<file path="src/rtl/voice_mixer.sv">
// Time-multiplexed N-voice mixer: per-voice gain, accumulate, master shift, saturate to SAMPLE_W.
// Optional MIXER_ACTIVE_NORM_EN: shift derived from the number of active voices instead of master_shift.
module voice_mixer #(
  parameter int NUM_VOICES = 8,
  parameter int SAMPLE_W   = 24,
  parameter int GAIN_W     = 9
) (
  input  logic                           clk,
  input  logic                           reset_n,
  input  logic                           sample_tick,
  input  logic [NUM_VOICES*SAMPLE_W-1:0] voice_samples,
  input  logic [NUM_VOICES-1:0]          voice_active,
  input  logic [NUM_VOICES*GAIN_W-1:0]   voice_gain,
  input  logic [2:0]                     master_shift,
  output logic [SAMPLE_W-1:0]            mixer_output,
  output logic                           out_valid,
  output logic                           busy,
  output logic                           sat_flag,
  output logic                           overrun
);

  localparam int IDX_W  = (NUM_VOICES > 1) ? $clog2(NUM_VOICES) : 1;
  localparam int PROD_W = SAMPLE_W + GAIN_W + 1;
  localparam int TERM_W = PROD_W - 8;
  localparam int ACC_W  = SAMPLE_W + 1 + $clog2(NUM_VOICES) + 1;
  localparam logic [IDX_W-1:0] LAST_IDX = IDX_W'(NUM_VOICES - 1);

  typedef enum logic [1:0] {IDLE, ACCUM, DONE} state_t;

  state_t                        state_q, state_d;
  logic [IDX_W-1:0]              idx_q, idx_d;
  logic signed [ACC_W-1:0]       acc_q, acc_d;
  logic [SAMPLE_W-1:0]           mix_q, mix_d;
  logic                          valid_q, valid_d;
  logic                          sat_q, sat_d;
  logic                          overrun_q, overrun_d;
  logic                          load;

  logic [NUM_VOICES*SAMPLE_W-1:0] samples_q;
  logic [NUM_VOICES-1:0]          active_q;
  logic [NUM_VOICES*GAIN_W-1:0]   gain_q;
  logic [2:0]                     shift_q;
  logic [2:0]                     shift_in;

`ifdef MIXER_ACTIVE_NORM_EN
  function automatic logic [2:0] norm_shift(input logic [NUM_VOICES-1:0] act);
    int cnt;
    int s;
    cnt = 0;
    s   = 0;
    for (int v = 0; v < NUM_VOICES; v++) cnt += int'(act[v]);
    for (int k = 0; k < 7; k++) if ((1 << k) < cnt) s = k + 1;
    return 3'(s);
  endfunction

  logic unused_master_shift;
  assign unused_master_shift = ^master_shift;
  assign shift_in = norm_shift(voice_active);
`else
  assign shift_in = master_shift;
`endif

  // Datapath for the voice selected this cycle.
  logic signed [SAMPLE_W-1:0] sample_sel;
  logic [GAIN_W-1:0]          gain_sel;
  logic signed [PROD_W-1:0]   prod;
  logic signed [TERM_W-1:0]   term;

  assign sample_sel = samples_q[int'(idx_q)*SAMPLE_W +: SAMPLE_W];
  assign gain_sel   = gain_q[int'(idx_q)*GAIN_W +: GAIN_W];
  assign prod       = sample_sel * $signed({1'b0, gain_sel});
  assign term       = prod[PROD_W-1:8];

  // Final shift and saturation: clipped when the bits above the output sign disagree with it.
  logic signed [ACC_W-1:0] shifted;
  logic                    pos_clip, neg_clip;
  logic [SAMPLE_W-1:0]     sat_result;

  assign shifted  = acc_q >>> shift_q;
  assign pos_clip = !shifted[ACC_W-1] &&  (|shifted[ACC_W-2:SAMPLE_W-1]);
  assign neg_clip =  shifted[ACC_W-1] && !(&shifted[ACC_W-2:SAMPLE_W-1]);

  always_comb begin
    sat_result = shifted[SAMPLE_W-1:0];
    if (pos_clip)      sat_result = {1'b0, {(SAMPLE_W-1){1'b1}}};
    else if (neg_clip) sat_result = {1'b1, {(SAMPLE_W-1){1'b0}}};
  end

  always_comb begin
    // NOTE: every signal gets a default before the case so no path leaves it unassigned (no latches).
    state_d   = state_q;
    idx_d     = idx_q;
    acc_d     = acc_q;
    mix_d     = mix_q;
    valid_d   = 1'b0;
    sat_d     = 1'b0;
    overrun_d = overrun_q;
    load      = 1'b0;

    unique case (state_q)
      IDLE: begin
        if (sample_tick) begin
          load    = 1'b1;
          acc_d   = '0;
          idx_d   = '0;
          state_d = ACCUM;
        end
      end
      ACCUM: begin
        if (active_q[idx_q]) acc_d = acc_q + ACC_W'(term);
        if (idx_q == LAST_IDX) state_d = DONE;
        else                   idx_d   = idx_q + 1'b1;
      end
      DONE: begin
        mix_d   = sat_result;
        valid_d = 1'b1;
        sat_d   = pos_clip || neg_clip;
        state_d = IDLE;
      end
      default: state_d = IDLE;
    endcase

    if (sample_tick && state_q != IDLE) overrun_d = 1'b1;
  end

  // NOTE: sequential state uses non-blocking assignments so every register sees pre-edge values.
  always_ff @(posedge clk) begin
    if (!reset_n) begin
      state_q   <= IDLE;
      idx_q     <= '0;
      acc_q     <= '0;
      mix_q     <= '0;
      valid_q   <= 1'b0;
      sat_q     <= 1'b0;
      overrun_q <= 1'b0;
    end else begin
      state_q   <= state_d;
      idx_q     <= idx_d;
      acc_q     <= acc_d;
      mix_q     <= mix_d;
      valid_q   <= valid_d;
      sat_q     <= sat_d;
      overrun_q <= overrun_d;
    end
  end

  // NOTE: latched operands need no reset; they are only read after a load in IDLE overwrites them.
  always_ff @(posedge clk) begin
    if (load) begin
      samples_q <= voice_samples;
      active_q  <= voice_active;
      gain_q    <= voice_gain;
      shift_q   <= shift_in;
    end
  end

  assign mixer_output = mix_q;
  assign out_valid    = valid_q;
  assign sat_flag     = sat_q;
  assign overrun      = overrun_q;
  assign busy         = (state_q != IDLE);

endmodule

</file>
<file path="config.mk">
export PLATFORM = asap7
export DESIGN_NAME = voice_mixer
export DESIGN_NICKNAME = d
export VERILOG_FILES = /design/src/rtl/voice_mixer.sv
export SDC_FILE = /design/constraint.sdc
export NUM_CORES = 1
export LEC_CHECK = 0
export BUFFER_PORTS_ARGS = -buffer_cell BUFx2_ASAP7_75t_R
export CORE_MARGIN = 1
export CORE_UTILIZATION = 55
export CORNER = BC
export DETAILED_ROUTE_END_ITERATION = 12
export PLACE_DENSITY_LB_ADDON = 0.05
export SLEW_MARGIN = 20
export SYNTH_ARGS = -nofsm -noshare
export SYNTH_HDL_FRONTEND = slang
export SYNTH_SLANG_ARGS = --single-unit
</file>
<file path="constraint.sdc">
# times in ps, capacitances in fF
create_clock -name clk -period 1120 [get_ports clk]
set_input_delay 56 -clock clk [delete_from_list [all_inputs] [get_ports clk]]
set_output_delay 56 -clock clk [all_outputs]
set_load 1 [all_outputs]
</file>
## After elaboration in Yosys (flattened, before gate mapping)

Cells that the tools add are included.

- Add/subtract/negate cells: 2
- Multiply operators: 3
- Div/mod/pow operators: 0
- Magnitude comparators: 1
- Eq/ne operators: 7
- Shift-type cells: 3
- Muxes and demuxes: 16
- Bitwise operators: 0
- Reduce and logical (&&, ||, !) cells: 15

Operator list:

| operator | count |
|---|---|
| $shiftx A192 B9 Y24 | 1 |
| $shiftx A72 B8 Y9 | 1 |
| $mux W29 | 2 |
| $pmux W29 S2 | 1 |
| $mux W24 | 2 |
| $mul A24 B10 Y34 | 1 |
| $add A29 B26 Y29 | 1 |
| $sshr A29 B3 Y29 | 1 |
| $ne A2 B2 Y1 const B | 4 |
| $mul A3 B4 Y7 const B | 1 |
| $mux W3 | 2 |
| $pmux W3 S2 | 1 |
| $reduce_and A3 Y1 | 2 |
| $mul A3 B2 Y5 const B | 1 |
| $reduce_and A5 Y1 | 1 |
| $reduce_or A5 Y1 | 1 |
| $lt A3 B4 Y1 const B | 1 |
| $mux W1 | 4 |
| $mux W2 | 2 |
| $pmux W2 S2 | 1 |
| $reduce_and A2 Y1 | 2 |
| $reduce_bool A2 Y1 | 2 |
| $add A3 B1 Y3 const B | 1 |
| $bmux W1 S3 | 1 |
| other kinds (7) | 10 |

- Bits in registers: 336
- Latch bits: 0
- Memory bits (writable): 0
- Bits in read-only memories: 0
- Bits of input ports: 278
- Output and inout bits: 28
- Memories: 0

## Longest topological paths before layout

Gate-level depths: netlist (run 1).

- Depth in word-level cells: 6
- Gate-level depth with buffers: 40

## Worst setup path after synthesis (run 1)

No wires, ideal clock.

- Path kind: register to register
- Start point: register idx_q[1]
- End point: register acc_q[20]
- Setup time: 15.0 ps
- Arrival time: 951.3 ps
- Data required time: 1105.0 ps
- Slack: 153.7 ps
- Stages on the path, launching flop included: 40
- Path buffers: 7
- Clock period less this slack: 966.3 ps
- Path through: DFFHQNx1 -> BUFx6f -> BUFx3 -> BUFx3 -> BUFx2 -> BUFx2 -> BUFx2 -> OA211x2 -> OR3x1 -> OA21x2 -> BUFx2 -> AND2x2 -> FAx1 -> INVx1 -> FAx1 -> INVx1 -> FAx1 -> INVx1 -> [... 4 more ...] -> AND5x1 -> OA31x2 -> NOR2x1 -> XNOR2x2 -> FAx1 -> INVx1 -> OR3x1 -> AO32x1 -> AND5x1 -> OA221x2 -> OA22x2 -> AO32x1 -> AOI22x1 -> OA211x2 -> OA211x2 -> XOR2x2 -> AND4x1 -> OR3x1

- Word-level cells in the longest chain between the ends: 6
- Elaborated cells between the ends (all ways): 12
- Those cells by class: add/sub (1); mul (3); eq/ne (1); shift (2); mux (4); reduce/logical (1)

Ends and longest elaborated chain:

| what | line | text |
|---|---|---|
| from (decl) | 31 | `logic [IDX_W-1:0] idx_q, idx_d;` |
| from (signal assigned) | 138 | `idx_q <= idx_d;` |
| $mul A3 B2 Y5 or $mul A3 B4 Y7 (tied branches) | 69, 70 |  |
| $shiftx A192 B9 Y24 or $shiftx A72 B8 Y9 (tied branches) | 69, 70 |  |
| $mul A24 B10 Y34 | 71 | `assign prod = sample_sel * $signed({1'b0, gain_sel});` |
| $add A29 B26 Y29 | 110 | `if (active_q[idx_q]) acc_d = acc_q + ACC_W'(term);` |
| $mux W29 | 110 |  |
| $pmux W29 S2 | 100 | `unique case (state_q)` |
| to (signal assigned) | 131 | `acc_q <= '0;` |
| to (signal assigned) | 139 | `acc_q <= acc_d;` |
| to (decl) | 32 | `logic signed [ACC_W-1:0] acc_q, acc_d;` |

Several ways; a longest one is shown, not always the timed one. The select of a mux whose other input is x is not followed.
A chain may end at the register's enable or synchronous reset.

## Worst setup path after layout (run 1)

Ends and elaborated chain as after synthesis.

==> results.txt, run 1 <==
outcome -> finished, final reports clean
largest net degree at the start of global routing -> 138
nets@finish -> 4201
Post-synth ARST share -> 0%
RSZ-0062 raised after global routing -> false
CP top delay family -> compound AO/OA/AOI/OAI gates
CP bufs+invs -> 5
most common cell after layout, fill and taps aside -> BUFx2
crit start category -> flop
die area -> 822 µm²
Layout Area Growth over Synthesis -> 11.2%
width of the die -> 28.7 µm
worst path required time -> 1182 ps
ANT nets after route -> 0
share of cells above drive strength 1 -> 39.0%
#FFs+latches synth -> 336
Worst-Skew Late Latency -> 73 ps
I/O pin cnt -> 306
H-tree level count -> 1
DR vias/cell -> 7.40
Reg clk slew, reported paths -> 18 ps
vias in the first global route -> 28100
Setup TNS -> 0 ps
max-cap violation count -> 0
DRC viols -> 0
number of unique standard cell types used by synthesis -> 45
first-pass GRT wire length -> 14300 µm
gr ovfl total -> 0
CP max stage delay -> 77 ps
Post-Syn Area -> 391 µm²
Relative slew margins -> 12.1%
dpl hpwl -> 7150 µm
Hold Vio Cnt, Final -> 0
core area -> 704 µm²
WL final -> 9200 µm
cell count after synthesis -> 3363
via total after detailed routing -> 29700
HP Class -> in2reg
clk sinks -> 336
drt first pass iters -> 4
die height -> 28.7 µm
count of pins over their slew limit -> 0
Most common cell on crit path -> FAx1
total global-route track usage -> 13.1%
# fillers -> 3893
Post-Synthesis Net Count -> 3806
GPL Wtd Cong -> 0.598
CTS tree -> built
final setup fails -> 0
I/O Buffers -> 305
Synth Flop Type -> DFFHQNx1
Initial Utilization -> 55.5%
CTS root buffer -> BUFx8
wire per inst -> 2.29 µm
Final min period -> 1020 ps
R2R setup slack -> 100 ps
Setup Skew -> 10.3 ps
# diodes -> 0
commonest non-fill, non-tap cells in the layout -> BUFx2 (564), INVx1 (441), AO21x1 (407)
num rows -> 98
f_max -> 0.980 GHz
final period utilization -> 91.1%
Max FO, Critical Path -> 35
CP Class -> reg2reg
critical path capture point type -> flop
syn_area_per_cell -> 0.116 µm²
1st-iter DRT viols -> 742
CTS Buffer Depth -> 3
Synth warnings -> 1
Num CTS Buffers -> 20
slowest cell on the critical path -> FAx1
CP arrival -> 1082 ps
post-synthesis sequential area ratio -> 25.1%
worst slew pin tran -> 281 ps
-- sequential cells by signal (all words and copies together), names as in the netlist --
name	count
samples_q	192
overrun	1
idx_q	3
mixer_output	24
active_q	8
state_q	2
out_valid	1
acc_q	29
gain_q	72
sat_flag	1
shift_q	3
-- timing repair --
item / 4_1_cts / 5_1_grt
resized for setup: 0 / 0
hold endpoints to repair: 242 / 16
setup buffers: 0 / 0
hold buffers: 242 / 16
-- synthesized netlist by cell type (all sizes together) (11+ instances only) --
cell,instances,area share (%)
OR4,27,0.70
OAI21,39,1.2
MAJ,53,1.8
AO32,15,0.45
AND5,11,0.33
AO21,407,9.1
XNOR2,91,3.7
NOR2,336,7.5
AOI21,26,0.78
FA,165,8.6
AND3,56,1.3
OR2,78,1.7
AO221,12,0.45
OA211,160,4.8
NOR3,15,0.62
AND4,30,0.78
OR3,91,2.0
AND2,279,6.3
INV,442,4.9
OA21,113,2.9
NAND2,248,5.5
XOR2,46,1.9
BUF,211,4.1
DFFHQN,336,25
-- worst register-to-register path, delay by kind of cell (launching register included) --
kind | cells | stage delay [ps]
DFF | 1 | 66
AOI/OAI and AO/OA | 9 | 228
and+or+nand+nor | 9 | 213
adders and majority gates | 5 | 218
buffers and inverters | 5 | 159
xor gates and xnor gates | 4 | 126
-- layer usage --
layer	wire length, µm	track usage [%]	part of all wire [%]	vias up
M5	306	2.62	3.3	0
M1	-	-	-	11400
M7	0	0	0	-
M3	4660	27.9	51	1744
M2	3390	30.5	37	16300
M4	838	2.81	9.1	271
M6	0	0	0	0
-- layout make-up --
cell class	count	area, µm²	share of cell area (%)
Clock buffer	29	7.54	1.73
Inverter	442	19.3	4.45
Tap cell	246	7.17	1.65
Multi-Input combinational cell	2374	258	59.3
Sequential cell	336	98.0	22.5
Clock inverter	5	1.28	0.295
Timing Repair Buffer	584	43.5	10.0
-- cell families (layout without fill, tap and decap cells) --
group,count (synthesis),count (layout),share of synthesized area [%]
fa+ha+maj,218,218,10.4
compound gates,832,832,22.5
simple gates,1187,1187,27.4
xor+xnor,137,137,5.63
buf+inv,653,1060,9.05
flops,336,336,25.1
-- worst paths after layout --
check                                              start                       end  cells past startpoint
worst min register to register  samples_q[162]$_DFFE_PP_  samples_q[162]$_DFFE_PP_                      2
worst max register to register     idx_q[1]$_SDFFE_PN0P_    acc_q[20]$_SDFFE_PN0P_                     32
worst min-delay path                  voice_samples[187]  samples_q[187]$_DFFE_PP_                      2
worst max-delay path               idx_q[1]$_SDFFE_PN0P_    acc_q[20]$_SDFFE_PN0P_                     32
-- per-stage QoR --
step	cell area (µm²)	cells	hold WS (ps)	setup WS [ps]	util [%]
2_1_floorplan	391	3363	47.2	154	-
5_1_grt	435	4016	0.192	70.1	61.7
4_1_cts	433	3999	0.0412	106	61.5
3_5_place_dp	407	3723	49.2	108	57.7
6_report	435	4016	2.04	99.8	61.7
3_3_place_gp	406	3722	49.3	121	57.7
Power of run 1 is not shown: default switching activity piles up to over one toggle a cycle in this logic, so the estimate is an artifact.
==> run 2, diff against run 1 <==
Settings changed: ABC_AREA set to 1.
==> results.txt, run 2 <==
critical path capture point type -> flop
biggest regs -> samples_q: 192 flops, gain_q: 72 flops, acc_q: 29 flops
commonest non-fill, non-tap cells in the layout -> INVx1 (540), BUFx2 (491), NAND2x1 (471)
CP max stage delay -> 112 ps (+34 ps)
multi-input logic area -> 261 µm² (+1.1%)
first-pass GRT wire length -> 14500 µm (+0.95%)
Max FO, Critical Path -> 103 (+190%)
Most flops, register -> samples_q
CP arrival -> 1028 ps (-54 ps)
Synth warnings -> 1 (unchanged)
width of the die -> 28.9 µm (+0.85%)
count of pins over their slew limit -> 0 (unchanged)
Worst-Skew Late Latency -> 73 ps (about the same)
Final min period -> 973 ps (-47.3 ps)
worst path required time -> 1175 ps (-7 ps)
1st-iter DRT viols -> 649 (-13%)
I/O pin cnt -> 306 (unchanged)
most common cell after layout, fill and taps aside -> INVx1
worst slew pin tran -> 294 ps (+12.6 ps)
slowest cell on the critical path -> FAx1
cell count after synthesis -> 3483 (+3.6%)
die area -> 836 µm² (+1.7%)
CTS root buffer -> BUFx8
Setup TNS -> 0 ps (unchanged)
outcome -> finished, final reports clean
final period utilization -> 86.9% (-4.2 points)
Layout Area Growth over Synthesis -> 9.77%
ANT nets after route -> 0 (unchanged)
Most common cell on crit path -> NOR2x1
final setup fails -> 0 (unchanged)
post-synthesis sequential area ratio -> 24.6% (-0.45 points)
# fillers -> 4015 (+3.1%)
H-tree level count -> 1 (unchanged)
DR vias/cell -> 7.20 (-2.8%)
Post-synth ARST share -> 0% (unchanged)
post-synth top area share -> 24.6% (-0.45 points)
WL final -> 9260 µm (+0.68%)
dpl hpwl -> 7320 µm (+2.5%)
vias in the first global route -> 28200 (+0.18%)
HP Class -> in2reg
via total after detailed routing -> 29500 (-0.93%)
Resized Gates After CTS -> 0 (unchanged)
max-cap violation count -> 0 (unchanged)
# diodes -> 0 (unchanged)
Post-Syn Area -> 398 µm² (+1.8%)
total global-route track usage -> 13.3% (+0.13 points)
Hold Vio Cnt, Final -> 0 (unchanged)
largest net degree at the start of global routing -> 142 (+2.9%)
GPL Wtd Cong -> 0.604 (+0.92%)
CTS Buffer Depth -> 3 (unchanged)
#FFs+latches synth -> 336 (unchanged)
CP Class -> reg2reg
Setup Skew -> 8.65 ps (-1.68 ps)
M4 WL -> 811 µm (-3.2%)
routed length on M3 -> 4670 µm (about the same)
top-count cell post-synth -> INVx1
die height -> 28.9 µm (+0.85%)
I/O Buffers -> 305 (unchanged)
max reg flops -> 192 (unchanged)
Synth Flop Type -> DFFHQNx1
Reg clk slew, reported paths -> 16 ps (-2 ps)
wire per inst -> 2.26 µm (-1.2%)
worst reg2reg path depth -> 33 (+3.1%)
Relative slew margins -> 8.17% (-3.9 points)
Initial Utilization -> 55.5% (about the same)
register area -> 98.0 µm² (unchanged)
post-synth top area cell -> DFFHQNx1
DRC viols -> 0 (unchanged)
share of cells above drive strength 1 -> 31.2% (-7.8 points)
synth top area cells -> DFFHQNx1 (25%), NAND2x1 (10%), FAx1 (8.5%)
RSZ-0062 raised after global routing -> false
core area -> 717 µm² (+1.8%)
nets@finish -> 4273 (+1.7%)
clk sinks -> 336 (unchanged)
CTS tree -> built
gr ovfl total -> 0 (unchanged)
Hold Crit Depth -> 2 (unchanged)
syn_area_per_cell -> 0.114 µm² (-1.7%)
number of unique standard cell types used by synthesis -> 44 (-2.2%)
crit start category -> flop
Num CTS Buffers -> 20 (unchanged)
Post-Synthesis Net Count -> 3926 (+3.2%)
drt first pass iters -> 6 (+2)
M2 WL -> 3520 µm (+3.8%)
Synth top cells by count -> INVx1 (540), NAND2x1 (472), DFFHQNx1 (336)
f_max -> 1.03 GHz (+4.9%)
num rows -> 99 (+1.0%)
-- run 2: through the flow --
step / setup slack (ps) / area (µm²) / utilization, % / hold slack, ps / std cells
floorplan: 293 / 398 / - / 40.7 / 3483
global placement: 192 / 415 / 57.8 / 42.5 / 3871
detailed placement: 178 / 415 / 57.8 / 42.0 / 3871
CTS: 170 / 436 / 60.8 / 0.257 / 4084
global route: 103 / 437 / 60.9 / 0.207 / 4092
finish: 147 / 437 / 60.9 / 2.81 / 4092
-- run 2: what timing repair did --
item / 4_1_cts / 5_1_grt
setup buffers: 0 / 0
hold buffers: 177 / 7
hold endpoints to repair: 177 / 7
-- run 2: final timing paths --
path,start,to,slack [ps]
hold / removal,voice_samples[71],samples_q[71]$_DFFE_PP_,3
setup / recovery,idx_q[1]$_SDFFE_PN0P_,acc_q[25]$_SDFFE_PN0P_,147
setup reg to reg,idx_q[1]$_SDFFE_PN0P_,acc_q[25]$_SDFFE_PN0P_,147
hold reg to reg,mixer_output[11]$_SDFFE_PN0P_,mixer_output[11]$_SDFFE_PN0P_,43
-- run 2: critical path, delay by kind of cell, from the launching register on --
family	cells	cell delay [ps]
and+or+nand+nor	16	323
adders and majority gates	4	276
AOI/OAI and AO/OA	9	144
buffers and inverters	3	68
DFF	1	60
xor gates and xnor gates	1	28
-- run 2: layout make-up --
class	count	area share, %
Clock buffer	29	1.79
Sequential cell	336	22.4
Multi-Input combinational cell	2411	59.6
Tap cell	248	1.65
Timing Repair Buffer	511	8.69
Inverter	550	5.56
Clock inverter	7	0.260
-- run 2: routing by layer --
metal,global-route usage [%],vias up
M7,0,-
M6,0.0517,2
M5,2.20,2
M4,2.68,254
M3,28.1,1588
M2,31.3,16300
M1,-,11300
-- run 2: cells by family (layout without fill, tap and decap cells) --
family,after synthesis,in the layout,synth area share [%]
simple gates,1157,1157,26.6
compound gates,984,984,26.2
buf+inv,736,1097,9.95
flops,336,336,24.6
fa+ha+maj,171,171,8.65
xor+xnor,99,99,4.00
Power of run 2 is left out for the same reason.
==> run 3, diff against run 2 <==
==> constraint.sdc (replaced) <==
# times in ps, capacitances in fF
create_clock -name clk -period 1050 [get_ports clk]
set_input_delay 52.5 -clock clk [delete_from_list [all_inputs] [get_ports clk]]
set_output_delay 52.5 -clock clk [all_outputs]
set_load 5 [all_outputs]
==> results.txt, run 3 (synthesis gave the netlist of run 2 again) <==
cts hold-fix bufs -> 228 (+29%)
Hold Crit Depth -> 3 (+1)
M2 WL -> 3600 µm (+2.4%)
RSZ-0062 raised after global routing -> false
f_max -> 1.00 GHz (-2.6%)
largest net degree at the start of global routing -> 130 (-8.5%)
H-tree level count -> 1 (unchanged)
cell depth of the worst setup path -> 34 (+3.0%)
max reg flops -> 192 (unchanged)
reg2reg end -> acc_q[25]$_SDFFE_PN0P_
worst reg2reg path depth -> 34 (+3.0%)
final period utilization -> 95.2% (+8.3 points)
RR Startpoint -> idx_q[0]$_SDFFE_PN0P_
ANT nets after route -> 0 (unchanged)
width of the die -> 28.9 µm (unchanged)
vias in the first global route -> 28700 (+1.9%)
share of cells above drive strength 1 -> 32.0% (+0.80 points)
dpl hpwl -> 7580 µm (+3.5%)
wire per inst -> 2.30 µm (+1.8%)
Most flops, register -> samples_q
Crit. Startpoint -> idx_q[0]$_SDFFE_PN0P_
routed length on M3 -> 4760 µm (+1.9%)
max-cap violation count -> 0 (unchanged)
Max FO, Critical Path -> 52 (-50%)
die height -> 28.9 µm (unchanged)
R2R setup slack -> 51 ps (-96 ps)
outcome -> finished, final reports clean
Final min period -> 999 ps (+26.4 ps)
final setup fails -> 0 (unchanged)
WL final -> 9530 µm (+2.9%)
CTS tree -> built
Hold Path End -> shift_q[0]$_DFFE_PP_
slowest cell on the critical path -> FAx1
Num CTS Buffers -> 20 (unchanged)
CP bufs+invs -> 4 (+1)
Layout Area Growth over Synthesis -> 10.5%
count of pins over their slew limit -> 0 (unchanged)
commonest non-fill, non-tap cells in the layout -> INVx1 (540), BUFx2 (536), NAND2x1 (471)
critical path capture point type -> flop
CTS root buffer -> BUFx8
Post-CTS Setup Bufs -> 0 (unchanged)
num rows -> 99 (unchanged)
final hold slack -> 4.25 ps (+1.44 ps)
cell count after placement -> 3871 (unchanged)
nets@finish -> 4318 (+1.1%)
Most common cell on crit path -> NOR2x1
biggest regs -> samples_q: 192 flops, gain_q: 72 flops, acc_q: 29 flops
Hold Vio Cnt, Final -> 0 (unchanged)
Hold Path Origin -> master_shift[0]
I/O pin cnt -> 306 (unchanged)
DR vias/cell -> 7.24 (+0.62%)
Setup Skew -> 8.07 ps (-0.579 ps)
CP top delay family -> simple AND/OR/NAND/NOR gates
gr ovfl total -> 0 (unchanged)
Resized Gates After CTS -> 0 (unchanged)
CP max stage delay -> 112 ps (about the same)
most common cell after layout, fill and taps aside -> INVx1
DRC viols -> 0 (unchanged)
worst slew pin tran -> 261 ps (-32.5 ps)
M4 WL -> 882 µm (+8.8%)
Final Non-Filler Cells -> 4137 (+1.1%)
Reg clk slew, reported paths -> 14 ps (-2 ps)
via total after detailed routing -> 30000 (+1.7%)
HP Class -> in2reg
die area -> 836 µm² (unchanged)
Worst-Skew Late Latency -> 74 ps (+2 ps)
CP Class -> reg2reg
Relative slew margins -> 18.3% (+10 points)
worst path required time -> 1105 ps (-70 ps)
clk sinks -> 336 (unchanged)
Setup TNS -> 0 ps (unchanged)
CP arrival -> 1054 ps (+27 ps)
Initial Utilization -> 55.5% (unchanged)
core area -> 717 µm² (unchanged)
I/O Buffers -> 305 (unchanged)
first-pass GRT wire length -> 14900 µm (+2.9%)
# diodes -> 0 (unchanged)
1st-iter DRT viols -> 683 (+5.2%)
# fillers -> 3957 (-1.4%)
CTS Buffer Depth -> 3 (unchanged)
drt first pass iters -> 4 (-2)
crit start category -> flop
total global-route track usage -> 13.7% (+0.39 points)
GPL Wtd Cong -> 0.630 (+4.3%)
## run 3: cell types whose count changed in the layout (fill, tap and decap cells not counted), sizes merged
cell	change
CKINVDC	-1
BUF	+48
INV	-2
## run 3: worst register-to-register path: cells and delay by family, from the launching register on
kind	cells	stage delay [ps]
AND/OR/NAND/NOR	16	373
adder cells (fa/ha/maj)	4	286
AO/OA/AOI/OAI	9	149
buffers and inverters	4	108
flip-flops	1	39
XOR/XNOR	1	28
## run 3: area by class of cell
type                       instances  area (µm²)  area share (%)
clock buffer                      32        7.96            1.81
clock inverter                     4       0.656           0.149
multi-input combinational       2411         261            59.2
inverter                         550        24.3            5.53
timing repair buffer             556        41.3            9.37
sequential                       336        98.0            22.3
tap                              248        7.23            1.64
## run 3: how the worst max path moves through the flow
stage / endpoint / slack, ps
after floorplan: acc_q[28]$_SDFFE_PN0P_ / 223
after global placement: acc_q[25]$_SDFFE_PN0P_ / 130
after detailed placement: acc_q[25]$_SDFFE_PN0P_ / 102
after CTS: acc_q[25]$_SDFFE_PN0P_ / 94
after global routing: acc_q[25]$_SDFFE_PN0P_ / 21
final: acc_q[25]$_SDFFE_PN0P_ / 51
## run 3: layer usage
layer	global-route usage [%]	part of all wire [%]	vias to the layer above
M5	2.44	3.0	4
M6	0	0	2
M7	0	0.010	-
M3	28.6	50	1655
M1	-	-	11400
M4	3.21	9.3	258
M2	32.1	38	16600
## run 3: through the flow
step           utilization (%)  worst slack, ps  cell area, µm²
2_1_floorplan                -              223             398
3_3_place_gp              57.8              130             415
3_5_place_dp              57.8              102             415
4_1_cts                   61.3             94.4             440
5_1_grt                   61.4             21.4             440
6_report                  61.4             50.6             440
Power of run 3 is left out for the same reason.
